--- src/rtl/controlador_display_mux.sv ---
// Time-multiplexed seven-segment driver: scans N_DIGITOS digits from shadow-registered
// hex nibbles, with optional leading-zero blanking and per-digit decimal points.
module controlador_display_mux #(
  parameter int N_DIGITOS    = 4,
  parameter int DIV_REFRESCO = 100000,
  parameter int ACTIVO_BAJO  = 1
) (
  input  logic                   clk,
  input  logic                   reset,
  input  logic                   habilitar,
  input  logic                   supr_ceros,
  input  logic                   carga,
  input  logic [4*N_DIGITOS-1:0] cuenta,
  input  logic [N_DIGITOS-1:0]   punto,
  output logic [N_DIGITOS-1:0]   anodo,
  output logic [7:0]             catodo
);

  localparam int IDX_W = (N_DIGITOS > 1) ? $clog2(N_DIGITOS) : 1;
  localparam int PRE_W = $clog2(DIV_REFRESCO);
  localparam logic [PRE_W-1:0] PRE_MAX = PRE_W'(DIV_REFRESCO - 1);
  localparam logic [IDX_W-1:0] IDX_MAX = IDX_W'(N_DIGITOS - 1);
  localparam logic             POL     = (ACTIVO_BAJO != 0);

  logic [PRE_W-1:0]       presc_q, presc_d;
  logic [IDX_W-1:0]       idx_q, idx_d;
  logic [4*N_DIGITOS-1:0] cuenta_q;
  logic [N_DIGITOS-1:0]   punto_q;
  logic [N_DIGITOS-1:0]   anodo_q, anodo_d;
  logic [7:0]             catodo_q, catodo_d;

  logic                   tick;
  logic [N_DIGITOS-1:0]   sel;
  logic [N_DIGITOS-1:0]   apagado;
  logic [N_DIGITOS:1]     ceros_sup;
  logic [3:0]             nibble;
  logic                   dp_sel;
  logic                   apagado_sel;
  logic [6:0]             seg7;
  logic [7:0]             seg_hi;

  assign tick    = (presc_q == PRE_MAX);
  assign presc_d = tick ? '0 : presc_q + 1'b1;
  assign idx_d   = !tick ? idx_q : ((idx_q == IDX_MAX) ? '0 : idx_q + 1'b1);

  // ceros_sup[i] is set when shadow nibbles i..N_DIGITOS-1 are all zero.
  assign ceros_sup[N_DIGITOS] = 1'b1;
  assign apagado[0]           = 1'b0;

  for (genvar gi = 1; gi < N_DIGITOS; gi++) begin : g_ceros
    assign ceros_sup[gi] = (cuenta_q[4*gi +: 4] == 4'h0) && ceros_sup[gi+1];
    assign apagado[gi]   = supr_ceros && ceros_sup[gi];
  end

  for (genvar gi = 0; gi < N_DIGITOS; gi++) begin : g_sel
    assign sel[gi] = (idx_q == IDX_W'(gi));
  end

  always_comb begin
    nibble      = 4'h0;
    dp_sel      = 1'b0;
    apagado_sel = 1'b0;
    for (int i = 0; i < N_DIGITOS; i++) begin
      if (sel[i]) begin
        nibble      = cuenta_q[4*i +: 4];
        dp_sel      = punto_q[i];
        apagado_sel = apagado[i];
      end
    end
  end

  always_comb begin
    case (nibble)
      4'h0: seg7 = 7'h3F;
      4'h1: seg7 = 7'h06;
      4'h2: seg7 = 7'h5B;
      4'h3: seg7 = 7'h4F;
      4'h4: seg7 = 7'h66;
      4'h5: seg7 = 7'h6D;
      4'h6: seg7 = 7'h7D;
      4'h7: seg7 = 7'h07;
      4'h8: seg7 = 7'h7F;
      4'h9: seg7 = 7'h6F;
      4'hA: seg7 = 7'h77;
      4'hB: seg7 = 7'h7C;
      4'hC: seg7 = 7'h39;
      4'hD: seg7 = 7'h5E;
      4'hE: seg7 = 7'h79;
      default: seg7 = 7'h71;
    endcase
  end

  // A blanked digit keeps its anode but darkens every segment, dp included.
  assign seg_hi   = apagado_sel ? 8'h00 : {dp_sel, seg7};
  assign anodo_d  = sel ^ {N_DIGITOS{POL}};
  assign catodo_d = seg_hi ^ {8{POL}};

  always_ff @(posedge clk) begin
    if (reset) begin
      presc_q  <= '0;
      idx_q    <= '0;
      cuenta_q <= '0;
      punto_q  <= '0;
      anodo_q  <= {N_DIGITOS{POL}};
      catodo_q <= {8{POL}};
    end else begin
      presc_q <= presc_d;
      idx_q   <= idx_d;
      if (carga) begin
        cuenta_q <= cuenta;
        punto_q  <= punto;
      end
      if (habilitar) begin
        anodo_q  <= anodo_d;
        catodo_q <= catodo_d;
      end else begin
        anodo_q  <= {N_DIGITOS{POL}};
        catodo_q <= {8{POL}};
      end
    end
  end

  assign anodo  = anodo_q;
  assign catodo = catodo_q;

endmodule

--- config.mk ---
export PLATFORM = ihp-sg13g2
export DESIGN_NAME = controlador_display_mux
export DESIGN_NICKNAME = d
export VERILOG_FILES = /design/src/rtl/controlador_display_mux.sv
export SDC_FILE = /design/constraint.sdc
export NUM_CORES = 1
export LEC_CHECK = 0
export ABC_AREA = 1
export BUFFER_PORTS_ARGS = -buffer_cell sg13g2_buf_2
export CAP_MARGIN = 10
export CORE_MARGIN = 22
export CORE_UTILIZATION = 50
export DETAILED_ROUTE_END_ITERATION = 6
export PLACE_DENSITY = 0.73
export RECOVER_POWER = 100
export SLEW_MARGIN = 20
export SYNTH_ARGS = -nofsm -noshare
export SYNTH_HDL_FRONTEND = slang
export SYNTH_SLANG_ARGS = --single-unit
--- constraint.sdc ---
create_clock -name clk -period 1.65 [get_ports clk]
set_clock_uncertainty 0.05 [all_clocks]
set_input_delay 0.33 -clock clk [delete_from_list [all_inputs] [get_ports clk]]
set_output_delay 0.33 -clock clk [all_outputs]
set_load 0.03 [all_outputs]
==> After elaboration in Yosys (flattened, before gate mapping) <==
Memory sizes are Yosys's and may differ from the RTL's.
Index checks and enable logic that the tools add are counted.
{ "classes": {"n_reduce_logical": 11, "n_addsub": 2, "mux": 13, "bitwise_logic": 3, "n_eq_ne": 4} }
{ "op_table": {"columns": ["operator", "n"], "rows": [
  ["$add A17 B1 Y17 const B", 1],
  ["$eq A17 B17 Y1 const B", 1],
  ["$mux W4", 4],
  ["$logic_not A4 Y1", 3],
  ["$mux W8", 1],
  ["$not A8 Y8", 1],
  ["$mux W1", 7],
  ["$logic_and A1 B1 Y1", 5],
  ["$eq A2 B2 Y1 const B", 2],
  ["$not A4 Y4", 1],
  ["$reduce_or A2 Y1", 2],
  ["$add A2 B1 Y2 const B", 1],
  ["$eq A2 B1 Y1 const B", 1],
  ["$logic_not A2 Y1", 1],
  ["$mux W2", 1],
  ["$not A1 Y1", 1]
]} }
{ "totals": {"ff_bits": 51, "romBits": 112, "output_inout_bits": 12, "word_cells": 40, "mem_count": 1, "inputBits": 25} }
{ "memory_table": {"columns": ["memory", "depth", "word_bits", "read_ports", "rd_ports_with_merged_regs", "wr", "line", "source"], "rows": [
  ["(no name shown)", 16, 7, 1, 0, 0, "73", "case (nibble)"]
]} }

==> Longest topological paths before layout <==
Gate-level depths: netlist of run 1.
{ "logic_depth": {"ltp_word": 9, "mapped_depth": 10, "depth_no_buf": 10} }

==> Worst setup path before layout of run 1 <==
OpenSTA, ideal clock, no wires.
{ "synth_timing": {"path_kind": "reg-to-reg", "start": "register presc_q[0]", "end": "register presc_q[16]", "arrival_ps": 1254, "setup_time_ps": 119, "stages_incl_launch_ff": 10, "setup_slack_ps": 226, "t_required_ps": 1481, "n_path_buf": 0, "path_cell_list": "dfrbpq_1 nand2_2 nor3_2 nand4_1 nor3_2 nand4_1 nor3_2 nand3_1 nand2b_2 nor2b_2"} }
{ "synth_between": {"elab_chain_cells": 2, "word_cells_on_any_way": 3, "cone_classes": "1 x add/sub; 1 x eq/ne; 1 x reduce/logical"} }
{ "synth_lines": {"columns": ["element", "line", "source"], "rows": [
  ["from (decl)", "25", "logic [PRE_W-1:0] presc_q, presc_d;"],
  ["from (signal assigned)", "107", "presc_q <= presc_d;"],
  ["parallel branches: the longest is 2 deep, another holds $add A17 B1 Y17", null, null]
]} }
Parallel ways; which one is timed is not known.
A chain may end at the register's enable or synchronous reset.

==> Worst setup path after layout of run 1 <==
{ "layout_timing": {"start": "register presc_q[0]", "end": "register presc_q[0]"} }
The elaborated chain is that of the path after synthesis.

==> results of run 1 <==
flip-flops by register name (all words and copies together), names as in the netlist:
signal,flops
anodo,4
catodo,8
cuenta_q,16
idx_q,2
presc_q,17
punto_q,4
cells in the final DEF, fill, tap and decap left out:
cell type | synthesis | layout
dfrbpq_2 | 0 | 2
nor2_1 | 37 | 36
a22oi_1 | 6 | 6
dfrbpq_1 | 51 | 49
buf_4 | 0 | 9
nand3_1 | 6 | 6
nor2_2 | 0 | 1
a21o_1 | 2 | 2
a21oi_1 | 25 | 25
nand2b_2 | 1 | 1
tiehi | 1 | 51
nor2b_1 | 2 | 2
nor3_1 | 18 | 18
nand2_1 | 30 | 30
nor4_1 | 2 | 2
o21ai_1 | 27 | 27
and2_1 | 1 | 1
and3_1 | 2 | 2
a221oi_1 | 1 | 1
inv_1 | 48 | 53
nor3_2 | 3 | 3
nand4_1 | 7 | 7
nand2_2 | 1 | 1
buf_1 | 7 | 37
nor2b_2 | 1 | 1
buf_2 | 0 | 37
layer usage:
metal / global-route usage / up-vias / wire length [um]
Metal1: - / 1165 / -
Metal4: 0 / 0 / 127
Metal3: 0.0868 / 30 / 3290
Metal2: 0.137 / 860 / 4010
Metal5: 0 / - / 0
how the worst max path moves through the flow:
| stage | cells past startpoint | to | from | slack [ns] |
|---|---|---|---|---|
| finish | 20 | presc_q[0]$_SDFF_PP0_ | presc_q[0]$_SDFF_PP0_ | -0.04 |
| global route | 20 | presc_q[0]$_SDFF_PP0_ | presc_q[0]$_SDFF_PP0_ | -0.18 |
| global placement | 9 | presc_q[16]$_SDFF_PP0_ | presc_q[0]$_SDFF_PP0_ | 0.17 |
| detailed placement | 9 | presc_q[16]$_SDFF_PP0_ | presc_q[0]$_SDFF_PP0_ | 0.08 |
| floorplan | 9 | presc_q[16]$_SDFF_PP0_ | presc_q[0]$_SDFF_PP0_ | 0.23 |
| CTS | 9 | presc_q[16]$_SDFF_PP0_ | presc_q[0]$_SDFF_PP0_ | 0.06 |
power by group through the flow:
stage | logic [mW] | registers, mW | clock network [mW]
5_1_grt | 0.190 | 1.71 | 0.533
3_5_place_dp | 0.149 | 1.73 | 0
4_1_cts | 0.150 | 1.71 | 0.488
2_1_floorplan | 0.0853 | 1.74 | 0
3_3_place_gp | 0.146 | 1.73 | 0
6_report | 0.167 | 1.71 | 0.472
cell families after synthesis:
kind of cell           synth area share
flip-flops                        0.576
AND/OR/NAND/NOR                   0.217
AO/OA/AOI/OAI                     0.133
buffers and inverters            0.0720
other                           0.00167
cell type report:
cell class,instances,area (um^2),share of cell area
Multi-Input combinational cell,172,1520,0.281
Clock buffer,9,131,0.0241
Inverter,48,261,0.0482
Clock inverter,5,27.2,0.00502
Tie cell,51,370,0.0683
Timing Repair Buffer,74,604,0.112
Sequential cell,51,2500,0.462
critical path, cell delays in order (launching register included):
cell and delay [ns]:
dfrbpq_2 0.20, buf_1 0.07, buf_1 0.06, buf_1 0.07
buf_1 0.06, buf_1 0.07, buf_1 0.07, buf_1 0.07
buf_1 0.07, buf_1 0.06, buf_1 0.07, buf_1 0.06
buf_1 0.07, buf_1 0.07, buf_1 0.08, buf_1 0.07
buf_1 0.07, buf_1 0.07, buf_1 0.06, buf_2 0.07
nor2_2 0.03
through the flow:
stage / TNS [ns] / power, mW / hold WS [ns] / util
2_1_floorplan: 0 / 1.82 / 0.209 / -
3_3_place_gp: 0 / 1.87 / 0.219 / 0.602
3_5_place_dp: 0 / 1.88 / 0.225 / 0.602
4_1_cts: 0 / 2.34 / 0.199 / 0.621
5_1_grt: -0.356 / 2.43 / 0.188 / 0.645
6_report: -0.0389 / 2.35 / 0.207 / 0.645
repair_timing:
item / CTS / global route
setup buffers: 0 / 26
hold endpoints to repair: 0 / 0
resized for setup: 0 / 4
setup endpoints to repair: 0 / 3
==> out/metrics.cfg, run 1 <==
[status]
status = finished with violations
violations = setup timing

[global_route]
overflow = 0
grt_pass1_wl_um = 11600
grt_max_degree = 9
grt_pass1_vias = 2048
grt_usage = 0.0544
antenna_found_initial = 0

[power]
p_comb_frac = 0.071
ir_worst_vdd_mv = 3.66
powerDensity_nw_per_um2 = 433
power_leakage_nw = 206
switchingPower_mw = 0.382
p_seq_frac = 0.728
swShare = 0.163
p_clk_frac = 0.201
p_int_mw = 1.96

[worst_setup_path]
reg2reg_slack_ns = -0.04
path_max_fanout = 3
critical_path.endpoint_type = register
reg2reg_depth = 20
arrival_ns = 1.76
r2r_start = presc_q[0]$_SDFF_PP0_
crit_required_ns = 1.72
r2r_end = presc_q[0]$_SDFF_PP0_
startpoint_type = register
critPathKind = register to register

[yosys]
synth_commonest_cells = 51 x dfrbpq_1, 48 x inv_1, 37 x nor2_1
netlist.area_leader.share = 0.576
ys_seq_area_frac = 0.576
yosysWarningCount = 1
ys_types = 22
synth-seq-cells = 51
syn_avg_cell_area_um2 = 15.5
synthMostInstantiatedCell = dfrbpq_1
syn_inst = 279
yosys-top-cells-area = dfrbpq_1 58%, nor2_1 6.2%, inv_1 6.0%
synth_flop_cell = dfrbpq_1
synth_top_area_cell = dfrbpq_1
syn_area_um2 = 4340

[clock_network]
htree_levels = 3
cts_buffer_depth = 2
clk_pin_slew_ns = 0.05
cts_sinks = 51
clk_latency_ns = 0.23
numCtsBuffers = 9
cts_hold_buf = 0
cts_tree = built
root_buffer = buf_4

[timing]
min_period_over_period = 1.02
clock.fmax_mhz = 592
hold_viol_final = 0
setup_viol = 1
drv_fanout = 0
slew_headroom = 0.885
worst_slack_ns = -0.0389
tightest_slew_ns = 0.288
rsz0062_at_grt = true
finalMaxSlewViolations = 0
layout_min_cycle_time_ns = 1.69

[placed_design]
port-buffer-count = 36
dp_slack_ns = 0.0773
finalWeightedCongestion = 0.519
placed_cells = 370
dpl.hpwl_um = 5630
placed_area_um2 = 5060

[floorplan]
dieHeight_um = 137
initial_core_util = 0.516
tap_cells = 0
ios = 37
die_x_um = 137
die-area_um2 = 18800
design.core.area_um2 = 8400
rows = 24

[finish]
synthToLayoutAreaGrowth_pct = 24.9
layout-drive-gt1-share = 0.134
nets = 432
final_area_um2 = 5420
insertedDiodeCount = 0
fin_cells = 410
nFillCells = 448

[job]
cap_viol_max_count = 0

[detailed_routing]
wirelength_um = 7420
drtPass1Iterations = 4
via_per_inst = 5.01
drt_iter0_markers = 69
wl_per_cell_um = 18.1
drc_errors = 0
ant_nets = 0
vias = 2055

[hold_path]
hold_start = punto[3]
hold-path-endpoint = punto_q[3]$_SDFFE_PP0P_
hold_path_class = primary input to register
min_delay_path_depth = 3

Power figures use the tool's default switching activity.
==> run 2: changes to the inputs <==
--- a/config.mk
+++ b/config.mk
@@ -8,10 +8,14 @@
 export ABC_AREA = 1
 export BUFFER_PORTS_ARGS = -buffer_cell sg13g2_buf_2
 export CAP_MARGIN = 10
+export CELL_PAD_IN_SITES_DETAIL_PLACEMENT = 0
+export CELL_PAD_IN_SITES_GLOBAL_PLACEMENT = 1
 export CORE_MARGIN = 22
-export CORE_UTILIZATION = 50
+export CORE_UTILIZATION = 46
+export CTS_BUF_LIST = sg13g2_buf_8
+export CTS_CLUSTER_DIAMETER = 80
 export DETAILED_ROUTE_END_ITERATION = 6
-export PLACE_DENSITY = 0.73
+export PLACE_DENSITY_LB_ADDON = 0.1
 export RECOVER_POWER = 100
 export SLEW_MARGIN = 20
 export SYNTH_ARGS = -nofsm -noshare
==> run 2 against run 1 <==
Net effect:
- the run now ends clean
- core utilization is 6.0 points lower
- routed wire length is 6.2% lower
- count of clock-buffer cells in the layout unchanged
- hold slack better by 0.049 ns
- non-clock buffer count shrank 19
- global-route usage decreased by 0.44 points
- first-iteration DRC count grew 14%
- flip-flop and latch count unchanged
- clock power up 49%
- final area is 1.1% lower
- via count decreased by 4.7%
- maximum frequency increased by 5.5%
==> out/metrics.cfg, run 2 (synthesis results as in run 1) <==
[status]
status = finished, final reports clean

[timing]
layout_min_cycle_time_ns = 1.60
hold_viol_final = 0
clock.fmax_mhz = 624
rsz0062_at_grt = true
slew_headroom = 0.886
setup_viol = 0
min_period_over_period = 0.971
setup-tns-final_ns = 0
drv_fanout = 0
tightest_slew_ns = 0.287
finalMaxSlewViolations = 0
holdWs_ns = 0.256

[worst_setup_path]
cp_top_family = simple AND/OR/NAND/NOR gates
cpMostUsedCell = nor3_2
max_stage_delay_ns = 0.21
cp_slowest_cell = nand4_1
path_cells = nand2_2 -> nor3_2 -> nand4_1 -> nor3_2 -> nand4_1 -> nor3_2 -> nand3_1 -> nand2b_2 -> nor2b_2
crit_buf_inv = 0
crit_required_ns = 1.65
arrival_ns = 1.60
startpoint_type = register
critical_path.endpoint_type = register
critPathKind = register to register
path_max_fanout = 4

[global_route]
overflow = 0
grt_usage = 0.0500
grt_max_degree = 9
antenna_found_initial = 0
grt_pass1_vias = 2004
grt_pass1_wl_um = 11200

[placed_design]
dpl.hpwl_um = 5520
placed_cells = 370
port-buffer-count = 36
finalWeightedCongestion = 0.492

[finish]
regArea_um2 = 2500
largest_reg_flops = 17
insertedDiodeCount = 0
final_common_cell = inv_1
multi_input_area_um2 = 1520
nFillCells = 542
synthToLayoutAreaGrowth_pct = 23.6
fin_cells = 391
layout-drive-gt1-share = 0.141
largest-register = presc_q
mostFrequentLayoutCells = 53 x inv_1, 51 x tiehi, 49 x dfrbpq_1
nets = 413

[floorplan]
tap_cells = 0
ios = 37
die_x_um = 141
dieHeight_um = 141
rows = 25
design.core.area_um2 = 9160
initial_core_util = 0.473
die-area_um2 = 19900

[clock_network]
cts_hold_buf = 0
root_buffer = buf_8
numCtsBuffers = 9
htree_levels = 3
clk_pin_slew_ns = 0.03
cts_tree = built
clk_latency_ns = 0.17
cts_sinks = 51
cts_buffer_depth = 2

[detailed_routing]
drc_errors = 0
wl_per_cell_um = 17.8
drt_iter0_markers = 79
wirelength_um = 6970
wl_metal4_um = 97
drtPass1Iterations = 6
vias = 1958
ant_nets = 0
via_per_inst = 5.01
wl_metal3_um = 3240
wirelength_metal2_um = 3620

[power]
power_leakage_nw = 252
ir_worst_vdd_mv = 7.75
p_comb_frac = 0.059
switchingPower_mw = 0.406
p_clk_frac = 0.274
swShare = 0.158
fin_total_pwr_mw = 2.57
p_int_mw = 2.16
powerDensity_nw_per_um2 = 479
p_seq_frac = 0.667

[hold_path]
hold_path_class = register to register

[job]
cap_viol_max_count = 0

[run 2: final timing paths]
check / slack, ns / from / cells after the start / to
setup / recovery: 0.05 / presc_q[1]$_SDFF_PP0_ / 9 / presc_q[16]$_SDFF_PP0_
hold / removal: 0.26 / cuenta_q[7]$_SDFFE_PP0P_ / 2 / cuenta_q[7]$_SDFFE_PP0P_
setup reg to reg: 0.05 / presc_q[1]$_SDFF_PP0_ / 9 / presc_q[16]$_SDFF_PP0_
hold reg to reg: 0.26 / cuenta_q[7]$_SDFFE_PP0P_ / 2 / cuenta_q[7]$_SDFFE_PP0P_
[run 2: layout make-up]
cell class / instances / area share
clock buffers: 9 / 0.0396
tie cells: 51 / 0.0691
multi-input cells: 172 / 0.283
repair buffers: 55 / 0.0873
inverters: 48 / 0.0487
flip-flops and latches: 51 / 0.467
clock inverters: 5 / 0.00508
[run 2: worst min-delay path, delay by kind of cell, from the launching register on]
family / cells / cell delay (ns)
flip-flops: 1 / 0.17
buffers and inverters: 1 / 0.04
AO/OA/AOI/OAI: 1 / 0.06
[run 2: power by group through the flow]
stage	clock [mW]	sequential (mW)	combinational, mW
floorplan	0	1.74	0.0853
detailed placement	0	1.73	0.150
CTS	0.728	1.71	0.151
global route	0.772	1.72	0.173
global placement	0	1.73	0.149
finish	0.703	1.71	0.153
[run 2: metrics by stage]
stage	utilization	worst slack (ns)	instance area (um^2)
finish	0.585	0.0485	5360
global route	0.585	-0.0814	5360
CTS	0.579	0.0735	5300
detailed placement	0.553	0.0814	5060
global placement	0.553	0.147	5060
floorplan	-	0.226	4700
[run 2: what timing repair did]
item,CTS,global route
endpoints found under the setup margin,0,3
setup buffers,0,7
resized for setup,0,3
[run 2: per-layer routing]
layer | track usage | vias to the layer above | part of all wire
Metal2 | 0.119 | 813 | 0.52
Metal4 | 0 | 0 | 0.014
Metal1 | - | 1121 | -
Metal5 | 0 | - | 0
Metal3 | 0.0851 | 24 | 0.47
==> run 3: changes to the inputs <==
--- a/config.mk
+++ b/config.mk
@@ -11,7 +11,7 @@
 export CELL_PAD_IN_SITES_DETAIL_PLACEMENT = 0
 export CELL_PAD_IN_SITES_GLOBAL_PLACEMENT = 1
 export CORE_MARGIN = 22
-export CORE_UTILIZATION = 46
+export CORE_UTILIZATION = 44
 export CTS_BUF_LIST = sg13g2_buf_8
 export CTS_CLUSTER_DIAMETER = 80
 export DETAILED_ROUTE_END_ITERATION = 6
==> run 3 against run 2 <==
Net effect:
- die area up 3.1%
- core utilization down 3.4 points
- count of clock-buffer cells in the layout unchanged
- via count unchanged
- critical path depth up 5
- first-iteration DRC count up 20%
- global-route usage about the same
- clock power about the same
- critical endpoint is now presc_q[8]$_SDFF_PP0_
- sequential share of layout area about the same
- critical path type unchanged
- final cell count up 0.77%
- non-clock buffer count up 3
==> out/metrics.cfg, run 3 (synthesis results as in run 1) <==
[status]
status = finished, final reports clean

[worst_setup_path]
max_stage_delay_ns = 0.20
cpMostUsedCell = buf_1
crit_required_ns = 1.64
crit_buf_inv = 8
path_max_fanout = 3
cp_top_family = buffers and inverters
path_cells = nand2_2 -> nor3_2 -> nand4_1 -> buf_1 -> buf_1 -> buf_1 -> buf_1 -> buf_1 -> buf_1 -> buf_1 -> buf_1 -> nor2_2 -> nor2_1 -> nor3_1
startpoint_type = register
cp_slowest_cell = dfrbpq_1
arrival_ns = 1.51
critical_path.endpoint_type = register
critPathKind = register to register
reg2reg_slack_ns = 0.14

[clock_network]
root_buffer = buf_8
cts_sinks = 51
clk_latency_ns = 0.17
htree_levels = 3
cts_tree = built
clk_pin_slew_ns = 0.03
numCtsBuffers = 9
cts_hold_buf = 0
cts_buffer_depth = 2

[placed_design]
finalWeightedCongestion = 0.494
port-buffer-count = 36
placed_area_um2 = 5060
dpl.hpwl_um = 5500

[power]
powerDensity_nw_per_um2 = 478
swShare = 0.157
fin_total_pwr_mw = 2.56
p_seq_frac = 0.669
p_comb_frac = 0.058
p_int_mw = 2.16
switchingPower_mw = 0.402
power_leakage_nw = 289
p_clk_frac = 0.274
ir_worst_vdd_mv = 6.65

[finish]
layout-drive-gt1-share = 0.0990
largest_reg_flops = 17
synthToLayoutAreaGrowth_pct = 23.5
mostFrequentLayoutCells = 53 x inv_1, 51 x dfrbpq_1, 51 x tiehi
insertedDiodeCount = 0
nets = 416
final_area_um2 = 5350
largest-register = presc_q
final_common_cell = inv_1

[timing]
tightest_slew_ns = 0.276
layout_min_cycle_time_ns = 1.51
clock.fmax_mhz = 662
drv_fanout = 0
min_period_over_period = 0.916
setup-tns-final_ns = 0
finalMaxSlewViolations = 0
slew_headroom = 0.890
rsz0062_at_grt = false
setup_viol = 0
hold_viol_final = 0

[global_route]
grt_usage = 0.0504
overflow = 0
antenna_found_initial = 0
grt_max_degree = 9
grt_pass1_wl_um = 11300
grt_pass1_vias = 2052

[floorplan]
rows = 26
dieHeight_um = 143
ios = 37
die-area_um2 = 20500
tap_cells = 0
initial_core_util = 0.446
die_x_um = 143
design.core.area_um2 = 9720

[detailed_routing]
drt_iter0_markers = 95
via_per_inst = 4.97
ant_nets = 0
wl_metal4_um = 102
wl_metal3_um = 3330
vias = 1958
drc_errors = 0
drtPass1Iterations = 4
wl_per_cell_um = 17.7
wirelength_um = 6990
wirelength_metal2_um = 3560

[hold_path]
hold_path_class = register to register

[job]
cap_viol_max_count = 0

run 3: final cells by class:
type | instances | area [um^2]
clock inverter | 5 | 27.2
multi-input combinational | 172 | 1520
tie | 51 | 370
sequential | 51 | 2500
timing repair buffer | 58 | 463
fill | 581 | 4360
clock buffer | 9 | 212
inverter | 48 | 261
run 3: layer usage:
layer   vias to the layer above  share of wire  GRT usage
Metal5                        -              0          0
Metal4                        0          0.015          0
Metal3                       13           0.48     0.0863
Metal2                      813           0.51      0.119
Metal1                     1132              -          -
run 3: power groups by stage:
stage	clock (mW)	combinational, mW	sequential, mW
finish	0.701	0.147	1.71
global placement	0	0.151	1.73
CTS	0.726	0.152	1.71
detailed placement	0	0.151	1.73
global route	0.770	0.169	1.71
floorplan	0	0.0853	1.74
run 3: path summary, 6_finish.rpt:
| check | start | to | cells after the start |
|---|---|---|---|
| max reg2reg | presc_q[0]$_SDFF_PP0_ | presc_q[8]$_SDFF_PP0_ | 14 |
| min reg2reg | presc_q[0]$_SDFF_PP0_ | presc_q[0]$_SDFF_PP0_ | 1 |
| min | presc_q[0]$_SDFF_PP0_ | presc_q[0]$_SDFF_PP0_ | 1 |
| max | presc_q[0]$_SDFF_PP0_ | presc_q[8]$_SDFF_PP0_ | 14 |
run 3: per-stage QoR:
step	std cells	setup WS, ns	hold slack (ns)	util
floorplan	329	0.226	0.209	-
global placement	370	0.122	0.220	0.521
detailed placement	370	0.0965	0.226	0.521
CTS	384	0.0840	0.236	0.546
global route	394	0.00791	0.254	0.551
finish	394	0.139	0.232	0.551
run 3: what timing repair did:
action                     4_1_cts  5_1_grt
setup buffers                    0       10
setup endpoints to repair        0        2
gates resized for setup          0        1
